File: src/rtl/mac_pkg.sv
// rtl/mac_pkg.sv - shared types and defaults for the MAC round-robin scheduler
package mac_pkg;

  localparam int MAC_DW = 4;
  localparam int MAC_SW = 12;

  typedef enum logic [1:0] {
    ST_IDLE  = 2'd0,
    ST_GRANT = 2'd1,
    ST_RUN   = 2'd2,
    ST_RESP  = 2'd3
  } sched_state_t;

  // Next round-robin pointer after serving idx, wrapping at n.
  function automatic int unsigned rr_next(input int unsigned idx, input int unsigned n);
    return (idx + 1 >= n) ? 0 : idx + 1;
  endfunction

endpackage

File: src/rtl/mac_rr_arbiter.sv
// rtl/mac_rr_arbiter.sv - combinational round-robin pick: rotate, priority-encode, rotate back
module mac_rr_arbiter #(
  parameter int N_REQ = 4,
  parameter int PW    = $clog2(N_REQ)
) (
  input  logic [N_REQ-1:0] i_req,
  input  logic [PW-1:0]    i_ptr,
  output logic [N_REQ-1:0] o_gnt,
  output logic [PW-1:0]    o_idx,
  output logic             o_any
);

  logic [N_REQ-1:0] w_rot;
  logic [PW-1:0]    w_enc;
  logic             w_found;

  // Bit 0 of w_rot is the requester the pointer currently favours.
  always_comb begin
    w_rot = '0;
    for (int i = 0; i < N_REQ; i++) begin
      w_rot[i] = i_req[(i + int'(i_ptr)) % N_REQ];
    end
  end

  always_comb begin
    w_enc   = '0;
    w_found = 1'b0;
    for (int i = N_REQ - 1; i >= 0; i--) begin
      if (w_rot[i]) begin
        w_enc   = PW'(i);
        w_found = 1'b1;
      end
    end
  end

  assign o_idx = PW'((int'(w_enc) + int'(i_ptr)) % N_REQ);
  assign o_any = w_found;

  always_comb begin
    o_gnt = '0;
    if (w_found) begin
      o_gnt[o_idx] = 1'b1;
    end
  end

endmodule

File: src/rtl/mac_rr_scheduler.sv
// rtl/mac_rr_scheduler.sv - shares one MAC among N_REQ requesters with round-robin grant and watchdog
module mac_rr_scheduler
  import mac_pkg::*;
#(
  parameter int N_REQ  = 4,
  parameter int DW     = MAC_DW,
  parameter int SW     = MAC_SW,
  parameter int TO_CYC = 64
) (
  input  logic               clk,
  input  logic               rst,
  input  logic [N_REQ-1:0]   req,
  input  logic [N_REQ*DW-1:0] req_a,
  input  logic [N_REQ*DW-1:0] req_b,
  output logic [N_REQ-1:0]   gnt,
  output logic [N_REQ-1:0]   rsp_vld,
  output logic [SW-1:0]      rsp_sum,
  output logic               rsp_err,
  output logic               busy,
  output logic               mac_go,
  output logic [DW-1:0]      mac_a,
  output logic [DW-1:0]      mac_b,
  input  logic               mac_done,
  input  logic [SW-1:0]      mac_sum
);

  localparam int PW  = (N_REQ > 1) ? $clog2(N_REQ) : 1;
  localparam int WDW = $clog2(TO_CYC) + 1;

  sched_state_t     r_state;
  logic [PW-1:0]    r_ptr;
  logic [PW-1:0]    r_owner;
  logic [N_REQ-1:0] r_owner_oh;
  logic [WDW-1:0]   r_wd;
  logic [N_REQ-1:0] r_gnt;
  logic [N_REQ-1:0] r_rsp_vld;
  logic [SW-1:0]    r_rsp_sum;
  logic             r_rsp_err;
  logic             r_mac_go;
  logic [DW-1:0]    r_mac_a;
  logic [DW-1:0]    r_mac_b;

  logic [N_REQ-1:0] w_win_oh;
  logic [PW-1:0]    w_win_idx;
  logic             w_win_any;
  logic [PW-1:0]    w_ptr_next;
  logic             w_wd_expired;

  mac_rr_arbiter #(
    .N_REQ (N_REQ),
    .PW    (PW)
  ) u_arb (
    .i_req (req),
    .i_ptr (r_ptr),
    .o_gnt (w_win_oh),
    .o_idx (w_win_idx),
    .o_any (w_win_any)
  );

  assign w_ptr_next   = PW'(rr_next(int'(r_owner), N_REQ));
  assign w_wd_expired = (r_wd == WDW'(TO_CYC - 1));

  // wd reads 0 in GRANT and counts up through RUN, so the abort lands TO_CYC cycles after gnt.
  always_ff @(posedge clk) begin
    if (!rst) begin
      r_state    <= ST_IDLE;
      r_ptr      <= '0;
      r_owner    <= '0;
      r_owner_oh <= '0;
      r_wd       <= '0;
      r_gnt      <= '0;
      r_rsp_vld  <= '0;
      r_rsp_sum  <= '0;
      r_rsp_err  <= 1'b0;
      r_mac_go   <= 1'b0;
      r_mac_a    <= '0;
      r_mac_b    <= '0;
    end else begin
      r_gnt     <= '0;
      r_rsp_vld <= '0;
      case (r_state)
        ST_IDLE: begin
          if (w_win_any) begin
            r_owner    <= w_win_idx;
            r_owner_oh <= w_win_oh;
            r_mac_a    <= req_a[w_win_idx*DW +: DW];
            r_mac_b    <= req_b[w_win_idx*DW +: DW];
            r_gnt      <= w_win_oh;
            r_mac_go   <= 1'b1;
            r_wd       <= '0;
            r_state    <= ST_GRANT;
          end
        end
        ST_GRANT: begin
          r_ptr   <= w_ptr_next;
          r_wd    <= r_wd + WDW'(1);
          r_state <= ST_RUN;
        end
        ST_RUN: begin
          r_wd <= r_wd + WDW'(1);
          if (mac_done) begin
            r_rsp_sum <= mac_sum;
            r_rsp_err <= 1'b0;
            r_rsp_vld <= r_owner_oh;
            r_mac_go  <= 1'b0;
            r_state   <= ST_RESP;
          end else if (w_wd_expired) begin
            r_rsp_sum <= '0;
            r_rsp_err <= 1'b1;
            r_rsp_vld <= r_owner_oh;
            r_mac_go  <= 1'b0;
            r_state   <= ST_RESP;
          end
        end
        ST_RESP: begin
          r_state <= ST_IDLE;
        end
        default: begin
          r_state  <= ST_IDLE;
          r_mac_go <= 1'b0;
        end
      endcase
    end
  end

  assign gnt     = r_gnt;
  assign rsp_vld = r_rsp_vld;
  assign rsp_sum = r_rsp_sum;
  assign rsp_err = r_rsp_err;
  assign busy    = (r_state != ST_IDLE);
  assign mac_go  = r_mac_go;
  assign mac_a   = r_mac_a;
  assign mac_b   = r_mac_b;

endmodule

File: config.mk
export PLATFORM = asap7
export DESIGN_NAME = mac_rr_scheduler
export DESIGN_NICKNAME = d
export VERILOG_FILES = /design/src/rtl/mac_pkg.sv /design/src/rtl/mac_rr_arbiter.sv /design/src/rtl/mac_rr_scheduler.sv
export SDC_FILE = /design/constraint.sdc
export NUM_CORES = 1
export LEC_CHECK = 0
export BUFFER_PORTS_ARGS = -buffer_cell BUFx4_ASAP7_75t_R
export CAP_MARGIN = 10
export CORE_AREA = 1 1 9.5 8.9
export CORNER = TC
export CTS_CLUSTER_DIAMETER = 10
export CTS_CLUSTER_SIZE = 14
export DETAILED_ROUTE_END_ITERATION = 10
export DIE_AREA = 0 0 10.5 9.9
export PLACE_DENSITY_LB_ADDON = 0.1
export SLEW_MARGIN = 20
export SYNTH_ARGS = -nofsm -noshare
export SYNTH_HDL_FRONTEND = slang
export SYNTH_SLANG_ARGS = --single-unit
File: constraint.sdc
# times in ps, capacitances in fF
create_clock -name clk -period 700 [get_ports clk]
set_clock_uncertainty 20 [all_clocks]
set_input_delay 35 -clock clk [delete_from_list [all_inputs] [get_ports clk]]
set_output_delay 35 -clock clk [all_outputs]
set_load 3 [all_outputs]
### Word level (Yosys, flattened, before mapping)

Index checks and enable logic that the tools add are counted.

* register bits: 47
* latch bits: 0
* memory bits (writable): 0
* bits in read-only memories: 0
* output and inout bits: 31
* logic and storage cells: 91
* memories: 0

* $add $sub $neg: 6
* $mul: 0
* divide/modulo/power cells: 0
* magnitude comparators: 7
* equality and inequality tests: 6
* shift operators: 2
* muxes and demuxes: 38
* bitwise operators: 3
* reductions and logical operators: 17

Operators with widths (count)
* 16-bit by 5-bit indexed part select with 4-bit output: 2
* 12-bit two-way mux: 2
* 1-bit two-way mux: 17
* 2-bit two-way mux: 8
* 7-bit one-hot mux with 2 select lines: 1
* 3-bit by 4-bit less-than comparator with 1-bit output, second input constant: 3
* 2-bit AND reduction: 5
* 1-bit binary-select mux with 2-bit select: 4
* 4-bit two-way mux: 2
* 2-bit one-hot mux with 4 select lines: 1
* 2-bit nonzero test: 4
* 2-bit OR reduction: 4
* 7-bit by 1-bit adder with 7-bit output, second input constant: 1
* 7-bit by 6-bit == test with 1-bit output, second input constant: 1
* 7-bit two-way mux: 1
* 2-bit by 3-bit less-than comparator with 1-bit output, second input constant: 2
* 3-bit AND reduction: 2
* 2-bit adder, first input constant: 2
* 2-bit == test, second input constant: 2
* 2-bit by 1-bit adder with 3-bit output, second input constant: 1
* 1-bit AND, first input constant: 3
* 3-bit >= comparator, second input constant: 1
* 3-bit != test, second input constant: 1
* 1-bit by 2-bit adder with 2-bit output, first input constant: 1
* other kinds (8): 8

### Logic depth before layout (Yosys ltp)

Gate-level depths: netlist of run 1.

* depth in word-level cells: 15
* mapped depth: 6
* mapped depth without buffers: 5

### Hierarchy

A second synthesis of run 1 with hierarchy kept.

* cell total of the unflattened synthesis: 306
* area total of the unflattened synthesis: 36.333 µm²

By module, submodules not included
* mac_rr_scheduler: times used 1, cells an instance 271, area an instance 32.659 µm², sequential area each 13.705 µm²
* mac_rr_arbiter: times used 1, cells an instance 35, area an instance 3.674 µm², sequential area each 0.000 µm²

### Worst setup path before layout of run 1

OpenSTA, ideal clock, no wires.

* path type: reg-to-reg
* from: reg r_wd[1]
* to: reg r_rsp_vld[0], in the netlist rsp_vld[0]
* data arrival time: 270.4 ps
* data required time: 659.7 ps
* setup slack: 389.3 ps
* cell stages (with the launch flop): 6
* clock period less this slack: 310.7 ps
* cell sequence: DFFHQNx1 -> OR3x2 -> OR3x2 -> OR5x2 -> NAND2x1 -> AND3x1

* cells in the longest elaborated chain, start to end: 3

RTL lines
* from (decl): RTL line mac_rr_scheduler.sv:34 `logic [WDW-1:0] r_wd;`
* from (signal assigned): RTL line mac_rr_scheduler.sv:96 `r_wd <= r_wd + WDW'(1);`
* from (signal assigned): RTL line mac_rr_scheduler.sv:100 `r_wd <= r_wd + WDW'(1);`
* 7-bit by 6-bit == test with 1-bit output: RTL line mac_rr_scheduler.sv:61 `assign w_wd_expired = (r_wd == WDW'(TO_CYC - 1));`
* 4-bit two-way mux: RTL line mac_rr_scheduler.sv:107 `end else if (w_wd_expired) begin`
* 4-bit two-way mux: RTL line mac_rr_scheduler.sv:101 `if (mac_done) begin`
* to (signal assigned): RTL line mac_rr_scheduler.sv:104 `r_rsp_vld <= r_owner_oh;`
* to (signal assigned): RTL line mac_rr_scheduler.sv:110 `r_rsp_vld <= r_owner_oh;`
* to (decl): RTL line mac_rr_scheduler.sv:36 `logic [N_REQ-1:0] r_rsp_vld;`

No other way between the ends.
A chain may end at the register's enable or synchronous reset.

### Worst setup path in the final report of run 1

* from: reg r_ptr[1]
* to: reg r_mac_a[2], in the netlist mac_a[2]

* cells in the longest elaborated chain, start to end: 10
* elaborated cells between the ends (all ways): 25
* those cells by class: 4 x add/sub; 1 x shift; 19 x mux; 1 x reduce/logical

RTL lines
* from (decl): RTL line mac_rr_scheduler.sv:31 `logic [PW-1:0] r_ptr;`
* from (signal assigned): RTL line mac_rr_scheduler.sv:95 `r_ptr <= w_ptr_next;`
* 2-bit adder: RTL line mac_rr_arbiter.sv:21 `w_rot[i] = i_req[(i + int'(i_ptr)) % N_REQ];`
* 1-bit binary-select mux with 2-bit select: RTL line mac_rr_arbiter.sv:21
* 1-bit two-way mux (implied by the code) (2 in series): RTL line mac_rr_arbiter.sv:21
* 2-bit two-way mux (4 in series): RTL line mac_rr_arbiter.sv:29 `if (w_rot[i]) begin`
* 2-bit adder: RTL line mac_rr_arbiter.sv:36 `assign o_idx = PW'((int'(w_enc) + int'(i_ptr)) % N_REQ);`
* 16-bit by 5-bit indexed part select with 4-bit output: RTL line mac_rr_scheduler.sv:86 `r_mac_a <= req_a[w_win_idx*DW +: DW];`
* to (signal assigned): RTL line mac_rr_scheduler.sv:86
* to (decl): RTL line mac_rr_scheduler.sv:40 `logic [DW-1:0] r_mac_a;`

Parallel ways exist; a longest one is shown, timed or not. The select of a mux whose other input is x is not followed.

==> impl_metrics.ini, run 1 <==
[yosys]
synthArstFlopShare_pct = 0
synth_common_cells = INVx1 (54), DFFHQNx1 (47), OA21x2 (39)
syn_nets = 338
synth-seq-cells = 47
synth_flop_cell = DFFHQNx1
synth_most_common_cell = INVx1
ys_types = 29
syn_inst = 287
synth_top_area_share_pct = 38.45
synth_area_leader_cell = DFFHQNx1
synth-seq-area-share_pct = 38.45
syn_area_per_cell_um2 = 0.1242
ys_warn_count = 1
syn_area_um2 = 35.65
synthTopCellsByArea = DFFHQNx1 (38%), OA21x2 (11%), AO22x1 (7.0%), INVx1 (6.6%), AND3x1 (6.1%)

[worst_setup_path]
reg2regPathDepth = 5
cp-start-kind = flop
r2r_end = mac_a[2]
slowest_stage = DFFHQNx1
cp.required_ps = 734
r2r-start = r_ptr[1]
path_cells = INVx1 -> AO22x1 -> AO222x2 -> AO22x1 -> AO222x2
crit_arrival_ps = 409
r2r_slack_ps = 324
endpoint_kind = flop
path_depth = 5
crit_type = reg -> reg
slowest_delay_ps = 81
cp_max_fo = 23
crit_family = compound AO/OA/AOI/OAI gates
critPathBufInv = 1

[timing]
finalSetupViolCount = 0
relSlewSlack_pct = 52.03
hold_violations = 0
fmax_mhz = 2663
fin_tns_setup_ps = 0
slew_violations = 0
layout_min_cycle_time_ps = 375.5
worstMarginPinSlew_ps = 153.5
fin_crit_sh_pct = 53.65
rsz0062_at_grt = no

[drt]
dr_total_vias = 2871
wl_m3_um = 330
wl_m4_um = 58
routed_wl_um = 724
wl_per_cell_um = 1.696
firstDrtPassIters = 4
post-route-drc-count = 0
top_layer = M5
drt-m2-wl_um = 275
antenna_left = 0
drt-vias-per-instance = 6.724
drtIter0Drc = 63

[clock_network]
cts.clk_slew.worst_paths_ps = 43
clk_latency_ps = 56
clockBufferDepth = 2
cts_num_sinks = 47
numCtsBuffers = 5
htree_levels = 2
cts_tree = built
cts_setup_buffers = 0
clockRootBuffer = BUFx2
cts_resized = 0

[finish]
fin_area_um2 = 45.87
fill_cells = 351
num-nets-final = 421
diodes = 0
area_delta_synth_final_pct = 28.67
final_cells = 427
drive_above_1_share_pct = 47.98

[place]
gp_congestion = 0.5579
placed_area_um2 = 44.16
io_buffers = 81
hpwl_um = 537.2
placedCellCount = 406

[run_status]
status = finished, final reports clean

[floorplan]
row_count = 28
core_area_um2 = 63.69
die_h_um = 9.900
die-area_um2 = 104.0
initial_utilization_pct = 55.98
fp.dieW_um = 10.50
num_io_pins = 82

[power_and_ir_drop]
p_per_area_nw_per_um2 = 6199
irDropWorstVdd_mv = 2.157
total_power_w = 0.0002843
power_leakage_nw = 43.65

[worst_hold_path]
hold_start = req_b[11]
hold_depth = 3
hp-class = in -> reg
hold_end = mac_b[3]

[global_routing]
grt_max_degree = 30
grt_use_total_pct = 8.599
grt_pass1_vias = 2657
grt_pass1_wl_um = 1184
grt-ovfl-total = 0

[flow_run]
maxCapViolCount = 0
==> worst min-delay path, cell delays in order <==
cell and delay [ps]:
BUFx4 22, AO22x1 21, AO222x2 25
==> cell usage in the layout, fill, tap and decap left out, types with 6 or more instances in the layout <==
cell,count
AOI21x1,6
BUFx4,81
BUFx2,18
OA21x2,39
AO21x1,12
INVx1,54
AO222x2,9
AO22x1,19
AND2x2,15
AND3x1,25
DFFHQNx1,47
==> where the power goes <==
part           leakage (nW)  switching (W)  internal (W)  total (W)
clock                 0.861      0.0000253     0.0000165  0.0000418
combinational          32.4      0.0000626     0.0000636   0.000126
sequential             10.4      0.0000109      0.000105   0.000116
total                  43.7      0.0000988      0.000186   0.000284
==> registers in the layout, summed over array words and instances, names as in the netlist <==
register    flops
r_ptr           2
mac_b           4
r_owner         2
mac_a           4
rsp_sum        12
rsp_vld         4
r_wd            7
gnt             4
mac_go          1
r_owner_oh      4
rsp_err         1
r_state         2
==> timing repair <==
item                                   CTS  global route
endpoints found under the hold margin   10             4
hold buffers                            10             3
setup endpoints to repair                0             0
==> per-layer routing <==
metal | vias up | GRT usage, %
M1 | 1162 | -
M2 | 1470 | 19.70
M3 | 171 | 15.54
M4 | 68 | 2.682
M5 | 0 | 4.420
M6 | 0 | 0
M7 | - | 0
==> area by class of cell <==
class / instances / area [um^2] / share of cell area, %
multi-input cells: 168 / 18.20 / 39.67
clock inverters: 1 / 0.07290 / 0.1589
flip-flops and latches: 47 / 13.71 / 29.88
well taps: 56 / 1.633 / 3.560
inverters: 54 / 2.362 / 5.149
clock buffers: 7 / 0.6853 / 1.494
repair buffers: 94 / 9.215 / 20.09
==> worst max path at each step <==
stage	start	endpoint
after floorplan	r_wd[1]	rsp_vld[0]
after global placement	r_ptr[1]	mac_a[2]
after detailed placement	r_ptr[1]	mac_b[1]
after CTS	r_ptr[1]	mac_b[1]
after global routing	r_ptr[1]	mac_a[2]
final	r_ptr[1]	mac_a[2]
==> stage by stage <==
stage / hold WS (ps) / setup slack, ps / util [%]
2_1_floorplan: 36.70 / 389.3 / -
3_3_place_gp: 38.98 / 343.1 / 69.35
3_5_place_dp: 38.51 / 336.7 / 69.35
4_1_cts: 0.6699 / 330.5 / 71.68
5_1_grt: 2.206 / 315.9 / 72.02
6_report: 5.839 / 324.5 / 72.02
==> logic make-up after synthesis <==
group / share of synthesized area [%]
AO/OA/AOI/OAI: 33.95
buffers and inverters: 10.51
AND/OR/NAND/NOR: 15.83
flip-flops: 38.45
XOR/XNOR: 0.8998
adder cells (fa/ha/maj): 0.3681
No activity file was read; power rests on OpenSTA's default activity.
==> run 2, diff against run 1 <==
--- a/config.mk
+++ b/config.mk
@@ -7,12 +7,12 @@
 export LEC_CHECK = 0
 export BUFFER_PORTS_ARGS = -buffer_cell BUFx4_ASAP7_75t_R
 export CAP_MARGIN = 10
-export CORE_AREA = 1 1 9.5 8.9
+export CORE_AREA = 1 1 10.2 9.5
 export CORNER = TC
 export CTS_CLUSTER_DIAMETER = 10
 export CTS_CLUSTER_SIZE = 14
 export DETAILED_ROUTE_END_ITERATION = 10
-export DIE_AREA = 0 0 10.5 9.9
+export DIE_AREA = 0 0 11.2 10.5
 export PLACE_DENSITY_LB_ADDON = 0.1
 export SLEW_MARGIN = 20
 export SYNTH_ARGS = -nofsm -noshare
==> constraint.sdc (replaced) <==
# times in ps, capacitances in fF
create_clock -name clk -period 340 [get_ports clk]
set_clock_uncertainty 20 [all_clocks]
set_input_delay 17 -clock clk [delete_from_list [all_inputs] [get_ports clk]]
set_output_delay 17 -clock clk [all_outputs]
set_load 3 [all_outputs]
==> impl_metrics.ini, run 2 (synthesis gave the netlist of run 1 again) <==
[worst_setup_path]
cp-start-kind = flop
cp.required_ps = 379
crit_arrival_ps = 369
critPathBufInv = 3
cp_max_fo = 20
slowest_delay_ps = 66
crit_type = reg -> reg
endpoint_kind = flop
crit_family = compound AO/OA/AOI/OAI gates
path_cells = INVx1 -> AO22x1 -> AO222x2 -> AO22x1 -> BUFx2 -> AO222x2 -> BUFx2
slowest_stage = AO222x2

[floorplan]
core_area_um2 = 76.38
initial_utilization_pct = 46.67
num_io_pins = 82
row_count = 31
fp.dieW_um = 11.20
die_h_um = 10.50
die-area_um2 = 117.6

[place]
placedCellCount = 420
placed_area_um2 = 45.04
io_buffers = 81
hpwl_um = 549.8
gp_congestion = 0.5295

[drt]
wl_per_cell_um = 1.619
drt-vias-per-instance = 6.215
wl_m3_um = 345
drtIter0Drc = 75
wl_m4_um = 62
antenna_left = 0
dr_total_vias = 2983
post-route-drc-count = 0
drt-m2-wl_um = 311
routed_wl_um = 777
firstDrtPassIters = 3

[timing]
finalSetupViolCount = 0
relSlewSlack_pct = 71.11
slew_violations = 0
worstMarginPinSlew_ps = 92.44
layout_min_cycle_time_ps = 329.9
fin_crit_sh_pct = 97.02
rsz0062_at_grt = no
fmax_mhz = 3031
hold_violations = 0
fin_tns_setup_ps = 0

[clock_network]
clockBufferDepth = 2
cts_setup_buffers = 0
cts.clk_slew.worst_paths_ps = 47
clockRootBuffer = BUFx2
htree_levels = 2
numCtsBuffers = 5
clk_latency_ps = 58
cts_tree = built
cts_num_sinks = 47

[power_and_ir_drop]
total_power_w = 0.0006099
irDropWorstVdd_mv = 3.448
power_leakage_nw = 47.72
p_per_area_nw_per_um2 = 12320

[run_status]
status = finished, final reports clean

[finish]
final_cell_mix = BUFx4 (81), BUFx2 (57), INVx1 (54)
area_delta_synth_final_pct = 38.86
final_cells = 480
diodes = 0
num-nets-final = 468
final_common_cell = BUFx4
fin_area_um2 = 49.50
drive_above_1_share_pct = 53.83
largest_reg_flops = 12

[worst_hold_path]
hp-class = in -> reg

[flow_run]
maxCapViolCount = 0

[global_routing]
grt_pass1_wl_um = 1257
grt_pass1_vias = 2932
grt-ovfl-total = 0
grt_max_degree = 23
grt_use_total_pct = 8.164
run 2: cell count changes in the layout (fill, tap and decap cells not counted):
cell | before | now
BUFx3 | 0 | 8
INVx6 | 0 | 1
BUFx10 | 1 | 0
BUFx2 | 18 | 57
run 2: worst paths after layout:
path                       from    endpoint  slack, ps  cells after the start
setup / recovery       r_ptr[1]    mac_b[1]         10                      7
hold / removal           req[0]      gnt[1]          6                      4
setup reg to reg       r_ptr[1]    mac_b[1]         10                      7
hold reg to reg   r_owner_oh[1]  rsp_vld[1]         30                      2
run 2: cell type report:
| class | instances | area [um^2] |
|---|---|---|
| Timing Repair Buffer | 141 | 12.76 |
| Sequential cell | 47 | 13.71 |
| Clock inverter | 2 | 0.1895 |
| Multi-Input combinational cell | 168 | 18.20 |
| Fill cell | 434 | 26.89 |
| Inverter | 54 | 2.362 |
| Tap cell | 62 | 1.808 |
| Clock buffer | 6 | 0.4811 |
run 2: worst reg2reg max path, stage delays in order (launching register included):
cell and delay (ps):
DFFHQNx1 63, INVx1 26, AO22x1 39, AO222x2 66
AO22x1 39, BUFx2 20, AO222x2 38, BUFx2 20
run 2: timing repair:
item,in CTS,in global routing
resized for setup,0,0
hold buffers,52,0
hold endpoints to repair,34,0
run 2: stage by stage:
step	util [%]	hold WS [ps]	setup slack [ps]
global route	64.80	1.433	3.065
detailed placement	58.96	38.55	24.54
CTS	64.80	4.393	13.50
global placement	58.96	38.92	28.86
floorplan	-	25.69	29.27
finish	64.80	5.513	10.12
run 2: report_power, final:
group          total [W]  switching [W]  internal, W
Clock          0.0000795      0.0000557    0.0000238
Sequential      0.000231      0.0000143     0.000217
Combinational   0.000299       0.000145     0.000154
run 2: layer usage:
layer	global-route usage [%]	up-vias	part of all wire [%]
M3	15.13	145	44
M5	4.140	0	7.6
M4	2.288	69	8.0
M6	0	0	0
M7	0	-	0
M1	-	1256	-
M2	18.55	1513	40
==> run 3, diff against run 2 <==
--- a/config.mk
+++ b/config.mk
@@ -5,14 +5,16 @@
 export SDC_FILE = /design/constraint.sdc
 export NUM_CORES = 1
 export LEC_CHECK = 0
+export ABC_AREA = 1
 export BUFFER_PORTS_ARGS = -buffer_cell BUFx4_ASAP7_75t_R
 export CAP_MARGIN = 10
-export CORE_AREA = 1 1 10.2 9.5
+export CORE_AREA = 1 1 10.9 10.2
 export CORNER = TC
 export CTS_CLUSTER_DIAMETER = 10
 export CTS_CLUSTER_SIZE = 14
 export DETAILED_ROUTE_END_ITERATION = 10
-export DIE_AREA = 0 0 11.2 10.5
+export DIE_AREA = 0 0 11.9 11.2
+export GPL_ROUTABILITY_DRIVEN = 0
 export PLACE_DENSITY_LB_ADDON = 0.1
 export SLEW_MARGIN = 20
 export SYNTH_ARGS = -nofsm -noshare
==> impl_metrics.ini, run 3 <==
[run_status]
status = finished with violations
violations = setup timing

[yosys]
ys_warn_count = 1
synth_top_area_share_pct = 32.38
synth-seq-area-share_pct = 32.38
synth_common_cells = INVx1 (70), DFFHQNx1 (47), NAND2x1 (38)
syn_nets = 402
synthArstFlopShare_pct = 0
synth-seq-cells = 47
syn_area_um2 = 42.33
synth_area_leader_cell = DFFHQNx1
synth_most_common_cell = INVx1
ys_types = 33
synthTopCellsByArea = DFFHQNx1 (32%), OAI21x1 (9.9%), NAND2x1 (7.9%), INVx1 (7.2%), AND2x2 (6.2%)
synth_flop_cell = DFFHQNx1
syn_area_per_cell_um2 = 0.1206
syn_inst = 351

[worst_setup_path]
cp.required_ps = 367
reg2regPathDepth = 14
cp_max_fo = 6
cp-start-kind = flop
r2r_slack_ps = -29
crit_type = reg -> reg
r2r-start = r_ptr[0]
crit_arrival_ps = 396
endpoint_kind = flop
r2r_end = r_owner_oh[0]

[clock_network]
htree_levels = 2
clockBufferDepth = 2
cts_tree = built
numCtsBuffers = 5
cts.clk_slew.worst_paths_ps = 48
clk_latency_ps = 58
cts_num_sinks = 47
clockRootBuffer = BUFx2

[drt]
dr_total_vias = 3538
post-route-drc-count = 0
antenna_left = 0
firstDrtPassIters = 3
wl_per_cell_um = 1.426
drt-vias-per-instance = 5.485
routed_wl_um = 920
drtIter0Drc = 46

[global_routing]
grt_pass1_wl_um = 1540
grt-ovfl-total = 0
grt_use_total_pct = 8.801
grt_pass1_vias = 3592
grt_max_degree = 18

[flow_run]
maxCapViolCount = 0

[timing]
fin_crit_sh_pct = 108.5
worstMarginPinSlew_ps = 149.2
relSlewSlack_pct = 53.38
slew_violations = 0
fmax_mhz = 2711
postLayoutSetupSlackWorst_ps = -28.86
hold_violations = 0
hold_ws_ps = 0.3262
finalSetupViolCount = 22
rsz0062_at_grt = yes
layout_min_cycle_time_ps = 368.9

[finish]
final_common_cell = BUFx2
utilization_pct = 74.76
diodes = 0
largest_reg_flops = 12
area_delta_synth_final_pct = 54.67
fin_area_um2 = 65.46
final_cells = 645
fill_cells = 424
final_cell_mix = BUFx2 (97), BUFx4 (81), INVx1 (70)
num-nets-final = 629
drive_above_1_share_pct = 53.20

[power_and_ir_drop]
irDropWorstVdd_mv = 6.758
total_power_w = 0.001336
power_leakage_nw = 63.14
p_per_area_nw_per_um2 = 20400

[floorplan]
num_io_pins = 82
die_h_um = 11.20
row_count = 33
core_area_um2 = 87.57
die-area_um2 = 133.3
initial_utilization_pct = 48.34
fp.dieW_um = 11.90

[place]
placed_area_um2 = 55.77
io_buffers = 81
placedCellCount = 531
hpwl_um = 636.9

[worst_hold_path]
hp-class = in -> reg
hold_end = mac_b[0]
hold_depth = 6
hold_start = req_b[4]
[run 3: changes by cell type after synthesis, moves of 7 or more]
cell	delta
AO22x1	-19
NAND2x1	+33
INVx1	+16
BUFx2	-10
OA21x2	-37
AOI21x1	+12
OAI22x1	+11
OAI21x1	+32
AO222x2	-9
AND3x1	-12
NOR2x1	+12
NOR3x1	+10
NOR2x2	+7
AND2x2	+15
[run 3: cell families (layout without fill, tap and decap cells)]
group                     after synthesis  after routing  synth area share [%]
AOI/OAI and AO/OA                      83             83                 23.29
xor gates and xnor gates                4              4                 1.550
buffers and inverters                  86            314                 10.82
DFF                                    47             47                 32.38
and+or+nand+nor                       131            131                 31.97
[run 3: worst max-delay path by stage]
stage          startpoint       endpoint  slack (ps)  cells after the start
2_1_floorplan    r_ptr[0]       mac_a[2]         -44                     11
3_3_place_gp     r_ptr[0]       mac_b[3]         -34                     10
3_5_place_dp     r_ptr[0]       mac_b[1]         -40                     10
4_1_cts          r_ptr[0]  r_owner_oh[0]         -26                     13
5_1_grt          r_ptr[0]       mac_a[0]         -41                     12
6_report         r_ptr[0]  r_owner_oh[0]         -29                     14
[run 3: per-layer routing]
metal	vias to the layer above	GRT usage (%)	wire length [um]
M7	-	0	0
M6	0	0	0
M5	0	2.528	33
M4	31	3.135	73
M3	145	18.64	457
M2	1808	18.29	355
M1	1554	-	-
[run 3: area by class of cell]
type                            count  area [um^2]  share of cell area [%]
Clock buffer                        7       0.9185                   1.403
Timing Repair Buffer              232        20.89                   31.92
Multi-Input combinational cell    218        24.51                   37.44
Clock inverter                      1       0.1021                  0.1559
Sequential cell                    47        13.72                   20.96
Tap cell                           66        1.925                   2.940
Inverter                           74        3.397                   5.189
[run 3: where the power goes]
group	internal, W	switching, W	total [W]
sequential	0.000232	0.0000203	0.000252
combinational	0.000460	0.000514	0.000974
clock	0.0000515	0.0000579	0.000109
total	0.000744	0.000592	0.00134
[run 3: through the flow]
step,setup TNS (ps),setup WS [ps]
after global placement,-464.1,-34.03
final,-362.1,-28.86
after detailed placement,-524.3,-40.34
after floorplan,-678.6,-44.09
after global routing,-648.3,-40.90
after CTS,-320.9,-26.00
[run 3: timing repair]
action                                  in CTS  in global routing
endpoints found under the hold margin       31                  0
cloned                                       1                  0
hold buffers                                91                  0
pin swaps                                    9                  9
setup buffers                                7                  7
resized for setup                            7                  5
endpoints found under the setup margin      24                 27
[run 3: worst max-delay path: stages (launching register included)]
cell	delay, ps
DFFHQNx1	69
BUFx3	29
INVx5	13
NOR2x2	13
BUFx3	21
OAI21x1	16
NAND2x1	12
OAI21x1	24
NAND3x2	21
BUFx3	24
AOI21x1	22
NOR2x2	22
BUFx3	24
NOR2x2	10
AO21x2	16
